--- src/rtl/aes_pkg.sv ---
// -----------------------------------------------------------------------------
// aes_pkg
// Shared AES-128 constants, key-expansion FSM encoding and the byte-level
// helpers (GF(2^8) multiply, S-box, SubWord, Rcon) used by the RoundKey stage.
// No ports.
// -----------------------------------------------------------------------------
package aes_pkg;

  localparam int AES_KEY_W      = 128;
  localparam int AES_NUM_ROUNDS = 10;
  localparam int AES_RND_W      = 4;

  typedef enum logic [1:0] {
    IDLE   = 2'd0,
    EXPAND = 2'd1,
    READY  = 2'd2
  } ke_state_t;

  // Multiply in GF(2^8) modulo x^8 + x^4 + x^3 + x + 1.
  function automatic logic [7:0] gf_mul(input logic [7:0] a, input logic [7:0] b);
    logic [7:0] acc;
    logic [7:0] aa;
    acc = 8'h00;
    aa  = a;
    for (int i = 0; i < 8; i++) begin
      if (b[i]) acc = acc ^ aa;
      aa = {aa[6:0], 1'b0} ^ (aa[7] ? 8'h1b : 8'h00);
    end
    return acc;
  endfunction

  // S-box computed rather than tabulated: multiplicative inverse as x^254
  // (x^2 * x^4 * ... * x^128, which also maps 0 to 0), then the affine map.
  function automatic logic [7:0] sbox_byte(input logic [7:0] x);
    logic [7:0] sq;
    logic [7:0] inv;
    sq  = x;
    inv = 8'h01;
    for (int i = 0; i < 7; i++) begin
      sq  = gf_mul(sq, sq);
      inv = gf_mul(inv, sq);
    end
    return inv ^ {inv[6:0], inv[7]} ^ {inv[5:0], inv[7:6]} ^
           {inv[4:0], inv[7:5]} ^ {inv[3:0], inv[7:4]} ^ 8'h63;
  endfunction

  function automatic logic [31:0] sub_word(input logic [31:0] w);
    return {sbox_byte(w[31:24]), sbox_byte(w[23:16]),
            sbox_byte(w[15:8]),  sbox_byte(w[7:0])};
  endfunction

  function automatic logic [7:0] rcon(input logic [AES_RND_W-1:0] r);
    logic [7:0] rc;
    case (r)
      4'd1:    rc = 8'h01;
      4'd2:    rc = 8'h02;
      4'd3:    rc = 8'h04;
      4'd4:    rc = 8'h08;
      4'd5:    rc = 8'h10;
      4'd6:    rc = 8'h20;
      4'd7:    rc = 8'h40;
      4'd8:    rc = 8'h80;
      4'd9:    rc = 8'h1b;
      4'd10:   rc = 8'h36;
      default: rc = 8'h00;
    endcase
    return rc;
  endfunction

endpackage

--- src/rtl/key_expand_seq_round_key.sv ---
// -----------------------------------------------------------------------------
// key_expand_seq_round_key
// Combinational RoundKey stage: derives round key r from round key r-1.
// Ports:
//   key_prev_i  previous round key (word 0 in bits 127:96)
//   rnd_i       round number 1..10 (selects Rcon)
//   key_next_o  next round key
// -----------------------------------------------------------------------------
module key_expand_seq_round_key
  import aes_pkg::*;
(
  input  logic [AES_KEY_W-1:0] key_prev_i,
  input  logic [AES_RND_W-1:0] rnd_i,
  output logic [AES_KEY_W-1:0] key_next_o
);

  logic [31:0] w0, w1, w2, w3;
  logic [31:0] t;
  logic [31:0] n0, n1, n2, n3;

  assign {w0, w1, w2, w3} = key_prev_i;

  // RotWord then SubWord then Rcon on the top byte.
  assign t  = sub_word({w3[23:0], w3[31:24]}) ^ {rcon(rnd_i), 24'h000000};
  assign n0 = w0 ^ t;
  assign n1 = w1 ^ n0;
  assign n2 = w2 ^ n1;
  assign n3 = w3 ^ n2;

  assign key_next_o = {n0, n1, n2, n3};

endmodule

--- src/rtl/key_expand_seq.sv ---
// -----------------------------------------------------------------------------
// key_expand_seq
// Sequential AES-128 key expansion: accepts a cipher key over valid/ready,
// derives one round key per clock into an 11-entry register file, then serves
// registered reads by index.
// Optional build macro: KEY_EXP_ZEROIZE_EN adds the zeroize input, which clears
// the register file and rk_out and returns the FSM to IDLE.
// Ports:
//   clk, rst           clock (rising edge), asynchronous active-high reset
//   zeroize            (KEY_EXP_ZEROIZE_EN only) synchronous wipe
//   key_in/key_valid/key_ready  key handshake
//   busy, keys_valid   expansion in progress / all round keys stable
//   rd_en, rd_idx      read request and index (0..10; larger reads as zero)
//   rk_out, rd_valid   registered read data, valid for one cycle
// Handshake: a key transfers on a rising edge where key_valid and key_ready
// are both high; key_ready is high in IDLE and READY, low during EXPAND.
// -----------------------------------------------------------------------------
module key_expand_seq
  import aes_pkg::*;
#(
  parameter int NUM_ROUNDS = AES_NUM_ROUNDS
) (
  input  logic                 clk,
  input  logic                 rst,
`ifdef KEY_EXP_ZEROIZE_EN
  input  logic                 zeroize,
`endif
  input  logic [AES_KEY_W-1:0] key_in,
  input  logic                 key_valid,
  output logic                 key_ready,
  output logic                 busy,
  output logic                 keys_valid,
  input  logic                 rd_en,
  input  logic [AES_RND_W-1:0] rd_idx,
  output logic [AES_KEY_W-1:0] rk_out,
  output logic                 rd_valid
);

  localparam logic [AES_RND_W-1:0] LAST_RND = AES_RND_W'(NUM_ROUNDS);

  ke_state_t              state_q, state_d;
  logic [AES_RND_W-1:0]   rnd_q, rnd_d;
  logic [AES_KEY_W-1:0]   rf_q [0:NUM_ROUNDS];
  logic [AES_KEY_W-1:0]   rk_out_q, rk_out_d;
  logic                   rd_valid_q, rd_valid_d;
  logic                   zero_req;
  logic                   accept;
  logic [AES_KEY_W-1:0]   prev_key, next_key, rd_data;

`ifdef KEY_EXP_ZEROIZE_EN
  assign zero_req = zeroize;
`else
  assign zero_req = 1'b0;
`endif

  // Zeroize wins over a simultaneous key handshake.
  assign accept = key_valid & key_ready & ~zero_req;

  // ---------------- FSM: state register ----------------
  always_ff @(posedge clk or posedge rst) begin
    if (rst) begin
      state_q <= IDLE;
      rnd_q   <= '0;
    end else begin
      state_q <= state_d;
      rnd_q   <= rnd_d;
    end
  end

  // ---------------- FSM: next state ----------------
  always_comb begin
    state_d = state_q;
    rnd_d   = rnd_q;
    unique case (state_q)
      IDLE, READY: begin
        if (accept) begin
          state_d = EXPAND;
          rnd_d   = 4'd1;
        end
      end
      EXPAND: begin
        // Counter parks at the last round instead of wrapping.
        if (rnd_q == LAST_RND) state_d = READY;
        else                   rnd_d   = rnd_q + 4'd1;
      end
      default: state_d = IDLE;
    endcase
    if (zero_req) begin
      state_d = IDLE;
      rnd_d   = '0;
    end
  end

  // ---------------- FSM: outputs ----------------
  always_comb begin
    key_ready  = 1'b0;
    busy       = 1'b0;
    keys_valid = 1'b0;
    unique case (state_q)
      IDLE:    key_ready = 1'b1;
      EXPAND:  busy      = 1'b1;
      READY: begin
        key_ready  = 1'b1;
        keys_valid = 1'b1;
      end
      default: ;
    endcase
  end

  // ---------------- Expansion datapath ----------------
  always_comb begin
    prev_key = '0;
    for (int i = 1; i <= NUM_ROUNDS; i++) begin
      if (rnd_q == AES_RND_W'(i)) prev_key = rf_q[i-1];
    end
  end

  key_expand_seq_round_key u_round_key (
    .key_prev_i (prev_key),
    .rnd_i      (rnd_q),
    .key_next_o (next_key)
  );

  // Register file has no reset; stale entries are hidden by keys_valid.
`ifdef KEY_EXP_ZEROIZE_EN
  always_ff @(posedge clk) begin
    if (zeroize) begin
      for (int i = 0; i <= NUM_ROUNDS; i++) rf_q[i] <= '0;
    end else begin
      if (accept) rf_q[0] <= key_in;
      if (state_q == EXPAND) begin
        for (int i = 1; i <= NUM_ROUNDS; i++) begin
          if (rnd_q == AES_RND_W'(i)) rf_q[i] <= next_key;
        end
      end
    end
  end
`else
  always_ff @(posedge clk) begin
    if (accept) rf_q[0] <= key_in;
    if (state_q == EXPAND) begin
      for (int i = 1; i <= NUM_ROUNDS; i++) begin
        if (rnd_q == AES_RND_W'(i)) rf_q[i] <= next_key;
      end
    end
  end
`endif

  // ---------------- Read port ----------------
  // Reads sample the pre-edge array, so a read alongside a new key sees
  // the old contents.
  always_comb begin
    rd_data = '0;
    for (int i = 0; i <= NUM_ROUNDS; i++) begin
      if (rd_idx == AES_RND_W'(i)) rd_data = rf_q[i];
    end
  end

  always_comb begin
    rd_valid_d = rd_en & keys_valid & ~zero_req;
    rk_out_d   = rd_valid_d ? rd_data : rk_out_q;
    if (zero_req) rk_out_d = '0;
  end

  always_ff @(posedge clk or posedge rst) begin
    if (rst) begin
      rk_out_q   <= '0;
      rd_valid_q <= 1'b0;
    end else begin
      rk_out_q   <= rk_out_d;
      rd_valid_q <= rd_valid_d;
    end
  end

  assign rk_out   = rk_out_q;
  assign rd_valid = rd_valid_q;

endmodule

--- config.mk ---
export PLATFORM = ihp-sg13g2
export DESIGN_NAME = key_expand_seq
export DESIGN_NICKNAME = d
export VERILOG_FILES = /design/src/rtl/aes_pkg.sv /design/src/rtl/key_expand_seq_round_key.sv /design/src/rtl/key_expand_seq.sv
export SDC_FILE = /design/constraint.sdc
export NUM_CORES = 2
export LEC_CHECK = 0
export ABC_CLOCK_PERIOD_IN_PS = 19290
export CAP_MARGIN = 5
export CORE_ASPECT_RATIO = 1.5
export CORE_UTILIZATION = 60
export CTS_BUF_LIST = sg13g2_buf_8
export DETAILED_ROUTE_END_ITERATION = 16
export DONT_BUFFER_PORTS = 1
export PLACE_DENSITY = 0.83
export REMOVE_ABC_BUFFERS = 1
export SYNTH_ARGS = -nofsm -noshare
export SYNTH_HDL_FRONTEND = slang
export SYNTH_SLANG_ARGS = --single-unit
--- constraint.sdc ---
create_clock -name clk -period 19.29 [get_ports clk]
set_input_delay 5.787 -clock clk [delete_from_list [all_inputs] [get_ports clk]]
set_output_delay 5.787 -clock clk [all_outputs]
set_load 0.05 [all_outputs]
* Word level (Yosys, flattened, before mapping)
Memory sizes are Yosys's and may differ from the RTL's. Index checks and enable logic that the tools add are counted.
Storage, ports and cells: memories kept 2, flip-flop bits (word level) 135, output and inout port bits 132, logic and storage cells 1735, ROM bits 128, memory bits (writable) 1408
Operators by class: bitwise logic cells 783, reduce and logical (&&, ||, !) cells 16, eq/ne operators 25, add/sub/neg operators 1, multiplexer cells 904
Memory list:
- rf_q | words 11, bits a word 128, read ports 11, clocked after Yosys merged registers in 0, wr ports 1, RTL line key_expand_seq.sv:43 | logic [AES_KEY_W-1:0] rf_q [0:NUM_ROUNDS];
- (name not given) | words 16, bits a word 8, read ports 1, clocked after Yosys merged registers in 0, wr ports 0, RTL line aes_pkg.sv:54 | case (r)
Operators with widths (number):
- $xor 8x8->8 | 744
- $mux 128 | 31
- $mux 8 | 420
- $mux 5 | 368
- $reduce_or 128->1 | 10
- $xor 32x32->32 | 5
- $mux 4 | 16
- $mux 1 | 49
- $eq 4x3->1 const B | 8
- $mux 7 | 4
- $not 1->1 const A | 28
- $eq 4x4->1 const B | 6
- $mux 6 | 4
- $eq 4x2->1 const B | 4
- $not 4->4 | 4
- $mux 2 | 6
- $mux 3 | 4
- $eq 4x1->1 const B | 2
- $pmux 4 s2 | 1
- $add 4x1->4 const B | 1
- $logic_not 4->1 | 1
- $ne 2x1->1 const B | 2
- $pmux 2 s2 | 1
- $reduce_and 3->1 | 1
- other kinds (8) | 9

* Logic depth before layout (Yosys ltp)
depth in word-level cells 158, depth in mapped cells 83

* Cells and area by module
Synthesis repeated with hierarchy kept, for this count alone.
Second synthesis, totals: cell total of the unflattened synthesis 15080, area, all modules 236322.2 µm²
By module, submodules not included:
- key_expand_seq | times used 1, cells each 6598, area each 145517.9 µm²
- key_expand_seq_round_key | times used 1, cells each 8482, area each 90804.3 µm²

* Worst setup path before layout
Ideal clock, no wire load.
path kind register -> register, start register rnd_q[1], end memory rf_q[1][11], setup slack 10.188 ns, path buffers 19, library setup time 0.118 ns, clock period less this slack 9.102 ns, cell stages (with the launch flop) 75, arrival 8.984 ns, path through dfrbpq_1 -> buf_8 -> buf_16 -> buf_8 -> buf_8 -> buf_4 -> mux2_1 -> a22oi_1 -> and4_1 -> buf_4 -> xnor2_1 -> xnor2_1 -> a21o_1 -> buf_1 -> xnor2_1 -> buf_4 -> xnor2_1 -> a221oi_1 -> [39 not listed] -> nor4_2 -> xnor2_1 -> xnor2_1 -> buf_8 -> xor2_1 -> xor2_1 -> xnor2_1 -> nand2_1 -> xor2_1 -> xnor2_1 -> xnor2_1 -> xor2_1 -> xor2_1 -> xor2_1 -> buf_4 -> xnor2_1 -> buf_8 -> mux2_1
Between the ends: longest elaborated chain between the ends 154, elaborated cells on any way between the ends 484, classes of those cells eq/ne: 10; mux: 273; bitwise: 191; reduce/logical: 10
Ends and longest elaborated chain:
- start: declaration | RTL line key_expand_seq.sv:42 | logic [AES_RND_W-1:0] rnd_q, rnd_d;
- start signal: assignment | RTL line key_expand_seq.sv:66 | rnd_q <= rnd_d;
- $eq 4x1->1 | RTL line key_expand_seq.sv:114, key_expand_seq.sv:143
- $mux 128 (10 in series) | RTL line key_expand_seq.sv:114 | if (rnd_q == AES_RND_W'(i)) prev_key = rf_q[i-1];
- $mux 5, or another cell as far along | RTL line aes_pkg.sv:27 | aa = {aa[6:0], 1'b0} ^ (aa[7] ? 8'h1b : 8'h00);
- $xor 8x8->8 (on tied branches) | RTL line aes_pkg.sv:27, aes_pkg.sv:26
- $xor 8x8->8 / $mux 8 (equally long branches) | RTL line aes_pkg.sv:26 | if (b[i]) acc = acc ^ aa;
- $mux 8 / $xor 8x8->8 (equally long branches) | RTL line aes_pkg.sv:26
- $xor 8x8->8 / $mux 8 (equally long branches) | RTL line aes_pkg.sv:26
- $mux 8 / $xor 8x8->8 (equally long branches) | RTL line aes_pkg.sv:26
- [118 not listed]
- $xor 8x8->8 (3 in series) | RTL line aes_pkg.sv:43 | return inv ^ {inv[6:0], inv[7]} ^ {inv[5:0], inv[7:6]} ^
- $xor 8x8->8 | RTL line aes_pkg.sv:44 | {inv[4:0], inv[7:5]} ^ {inv[3:0], inv[7:4]} ^ 8'h63;
- $xor 32x32->32 | RTL line key_expand_seq_round_key.sv:24 | assign t = sub_word({w3[23:0], w3[31:24]}) ^ {rcon(rnd_i), 24'h000000};
- $xor 32x32->32 | RTL line key_expand_seq_round_key.sv:25 | assign n0 = w0 ^ t;
- $xor 32x32->32 | RTL line key_expand_seq_round_key.sv:26 | assign n1 = w1 ^ n0;
- $xor 32x32->32 | RTL line key_expand_seq_round_key.sv:27 | assign n2 = w2 ^ n1;
- $xor 32x32->32 | RTL line key_expand_seq_round_key.sv:28 | assign n3 = w3 ^ n2;
- $mux 128 (no line) (10 in series)
- end: declaration | RTL line key_expand_seq.sv:43
Several ways; a longest one is shown, not always the timed one.

* Worst setup path in the final report
start register rnd_q[0], end memory rf_q[8][5]
Between the ends: longest elaborated chain between the ends 155, elaborated cells on any way between the ends 485, classes of those cells eq/ne: 10; mux: 273; bitwise: 192; reduce/logical: 10
Ends and longest elaborated chain (RTL line):
- $eq 4x1->1 | key_expand_seq.sv:114, key_expand_seq.sv:143
- $mux 128 (10 in series) | key_expand_seq.sv:114
- $mux 5, or another cell as far along | aes_pkg.sv:27
- $xor 8x8->8 (on tied branches) | aes_pkg.sv:27, aes_pkg.sv:26
- $xor 8x8->8 / $mux 8 (equally long branches) | aes_pkg.sv:26
- $mux 8 / $xor 8x8->8 (equally long branches) | aes_pkg.sv:26
- $xor 8x8->8 / $mux 8 (equally long branches) | aes_pkg.sv:26
- $mux 8 / $xor 8x8->8 (equally long branches) | aes_pkg.sv:26
- [121 not listed]
- $xor 8x8->8 | aes_pkg.sv:44
- $not 4->4 (no line)
- $xor 32x32->32 | key_expand_seq_round_key.sv:24
- $xor 32x32->32 | key_expand_seq_round_key.sv:25
- $xor 32x32->32 | key_expand_seq_round_key.sv:26
- $xor 32x32->32 | key_expand_seq_round_key.sv:27
- $xor 32x32->32 | key_expand_seq_round_key.sv:28
- $mux 128 (no line) (10 in series)
Several ways; a longest one is shown, not always the timed one.

==> qor.yml <==
yosysTopAreaCellShare_pct: 34.2
routed_wl_mm: 593
crit_start: "rnd_q[0]$_DFFE_PP0P_"
wl_metal4_mm: 104
wl_metal2_mm: 258
core_area_um2: 367000
grt_pass1_wl_mm: 855
grt_use_total_pct: 17.7
min_period_ns: 15.54
dp_hpwl_mm: 474
fmax_mhz: 64.4
cts-buffers-inserted: 244
io_buffers: 0
hold_viol: 0
dieWidth_um: 530
pin_count: 268
ys_ff_latch: 1543
cp_data_required_time_ns: 19.67
synth_top_cells_by_area: "dfrbpq_1, xnor2_1, mux2_1, a22oi_1, o21ai_1"
clock-sinks: 1543
outcome: "finished with violations"
tap_cells: 0
viasPerCell: 7.29
metal3_length_mm: 226
cts_tree: "done"
cpPeakStageDelay_ns: 0.83
yosys.area.top_type: "dfrbpq_1"
hp-start: "rf_q[10][86]$_DFFE_PP_"
yosys_warnings: 1
yosysSeqAreaShare_pct: 34.2
drt-wirelength-per-cell_um: 36.6
criticalPathCategory: "reg2reg"
yosysMostFrequentCell: "xnor2_1"
utilization_pct: 63.3
period_share_pct: 80.5
dp.cells: 16000
detail-route-antenna-nets: 0
setup_tns_ns: 0
first_pass_iters: 6
dieArea_um2: 413000
synth_cells: 14800
clock_latency_ns: 0.53
ctsRootBufferMaster: "buf_8"
ctsHoldBuffers: 0
relSlewSlack_pct: 39.7
hold_path_class: "reg2reg"
slew_viol_final: 0
violations: "max-fanout violations"
gp_routability_congestion: 0.607
drive_gt1_share_pct: 1.94
path_clk_slew_ns: 0.04
dieHeight_um: 778
cts_htree_levels: 5
rsz0062_at_grt: "no"
area_growth_pct: 5.10
vias: 118000
clk_path_buf_depth: 4
fin_nets: 16300
cap_violations: 0
end_kind: "flip-flop"
antenna_found_initial: 2
grt_max_degree: 17
drc: 0
syn_avg_cell_area_um2: 14.9
syn_area_um2: 221000
drt_first_iter_violations: 13600
worstSetupStartpointType: "flip-flop"
drv_fanout: 2
path_common_cell: "xnor2_1"
grt_pass1_vias: 107000
final_cells: 16200
core.rowCount: 196
post-cts-setup-buffer-count: 0
start_util_pct: 60.2
ys_types: 43
slowest_stage: "nor4_2"
setup_viol: 0
post_cts_resized: 0
n_fill_cell: 18600
crit_fanout: 8
worst_pin_slew_ns: 1.51
grt_remaining_overflow: 0
arrival_ns: 15.91
holdWs_ns: 0.286
yosys_most_used_dff: "dfrbpq_1"
r2r-start: "rnd_q[0]$_DFFE_PP0P_"
synth_common_cells: "xnor2_1, dfrbpq_1, a22oi_1, nor2_1, nand2_1"
skew_ns: 0.0349
-- flip-flops by register name (all words and copies together) (netlist names) --
register,cells
rk_out,128
rnd_q,4
state_q,2
rf_q,1408
rd_valid,1
-- path summary, 6_finish.rpt --
| path | to | slack [ns] | cells after the start |
|---|---|---|---|
| setup / recovery | rf_q[8][5]$_DFFE_PP_ | 3.75 | 58 |
| min in group asynchronous | rk_out[45]$_DFFE_PP0P_ | 5.61 | 1 |
| hold reg to reg | rf_q[10][86]$_DFFE_PP_ | 0.29 | 2 |
| setup reg to reg | rf_q[8][5]$_DFFE_PP_ | 3.75 | 58 |
| max in group asynchronous | rk_out[96]$_DFFE_PP0P_ | 11.42 | 9 |
| hold / removal | rf_q[10][86]$_DFFE_PP_ | 0.29 | 2 |
-- cell usage in the layout, fill, tap and decap left out, types with 33 or more instances in the layout --
cell,n
a21o_1,96
a21oi_1,575
a221oi_1,108
a22oi_1,1320
and2_1,167
and3_1,53
and4_1,146
buf_1,1553
buf_8,247
dfrbpq_1,1543
inv_1,280
mux2_1,1132
nand2_1,1215
nand2b_1,110
nand3_1,476
nand3b_1,59
nand4_1,106
nor2_1,1231
nor2b_1,71
nor3_1,223
nor4_1,62
o21ai_1,1124
or2_1,50
or3_1,33
tiehi,1408
xnor2_1,2276
xor2_1,453
-- worst max-delay path: cells and delay by family, from the launching register on --
family | cells | cell delay (ns)
AO/OA/AOI/OAI | 8 | 1.18
XOR/XNOR | 34 | 10.61
buffers and inverters | 5 | 1.07
flip-flops | 1 | 0.25
multiplexers | 2 | 0.34
AND/OR/NAND/NOR | 9 | 1.95
-- cells by family (layout without fill, tap and decap cells) --
| kind of cell | after synthesis | count (layout) | synth area share, % |
|---|---|---|---|
| compound gates | 3230 | 3230 | 14.8 |
| xor+xnor | 2729 | 2729 | 17.9 |
| buf+inv | 2071 | 2099 | 8.03 |
| flops | 1543 | 1543 | 34.2 |
| mux | 1141 | 1141 | 9.46 |
| other cells | 1 | 1409 | 0.00329 |
| simple gates | 4058 | 4058 | 15.6 |
-- area by class of cell --
cell class,count,area [um2],area share [%]
Sequential cell,1543,75600,32.6
Inverter,287,1580,0.682
Clock inverter,8,58.1,0.0250
Antenna cell,1,5.44,0.00235
Tie cell,1408,10200,4.40
Multi-Input combinational cell,11200,128000,54.9
Timing Repair Buffer,1557,11300,4.87
Clock buffer,247,5830,2.51
-- metrics by stage --
| step | worst slack, ns | area [um2] |
|---|---|---|
| after floorplan | 4.51 | 215000 |
| after global placement | 4.64 | 226000 |
| after detailed placement | 4.27 | 226000 |
| after CTS | 4.20 | 232000 |
| after global routing | 2.94 | 232000 |
| final | 3.75 | 232000 |
-- routing by layer --
layer	global-route usage, %	vias to the layer above	share of wire, %
Metal4	5.34	468	18
Metal5	0.117	-	0.61
Metal3	24.2	10700	38
Metal1	-	53200	-
Metal2	43.3	53800	44
Power is not shown: default switching activity piles up to over one toggle a cycle in this logic, so the estimate is an artifact.
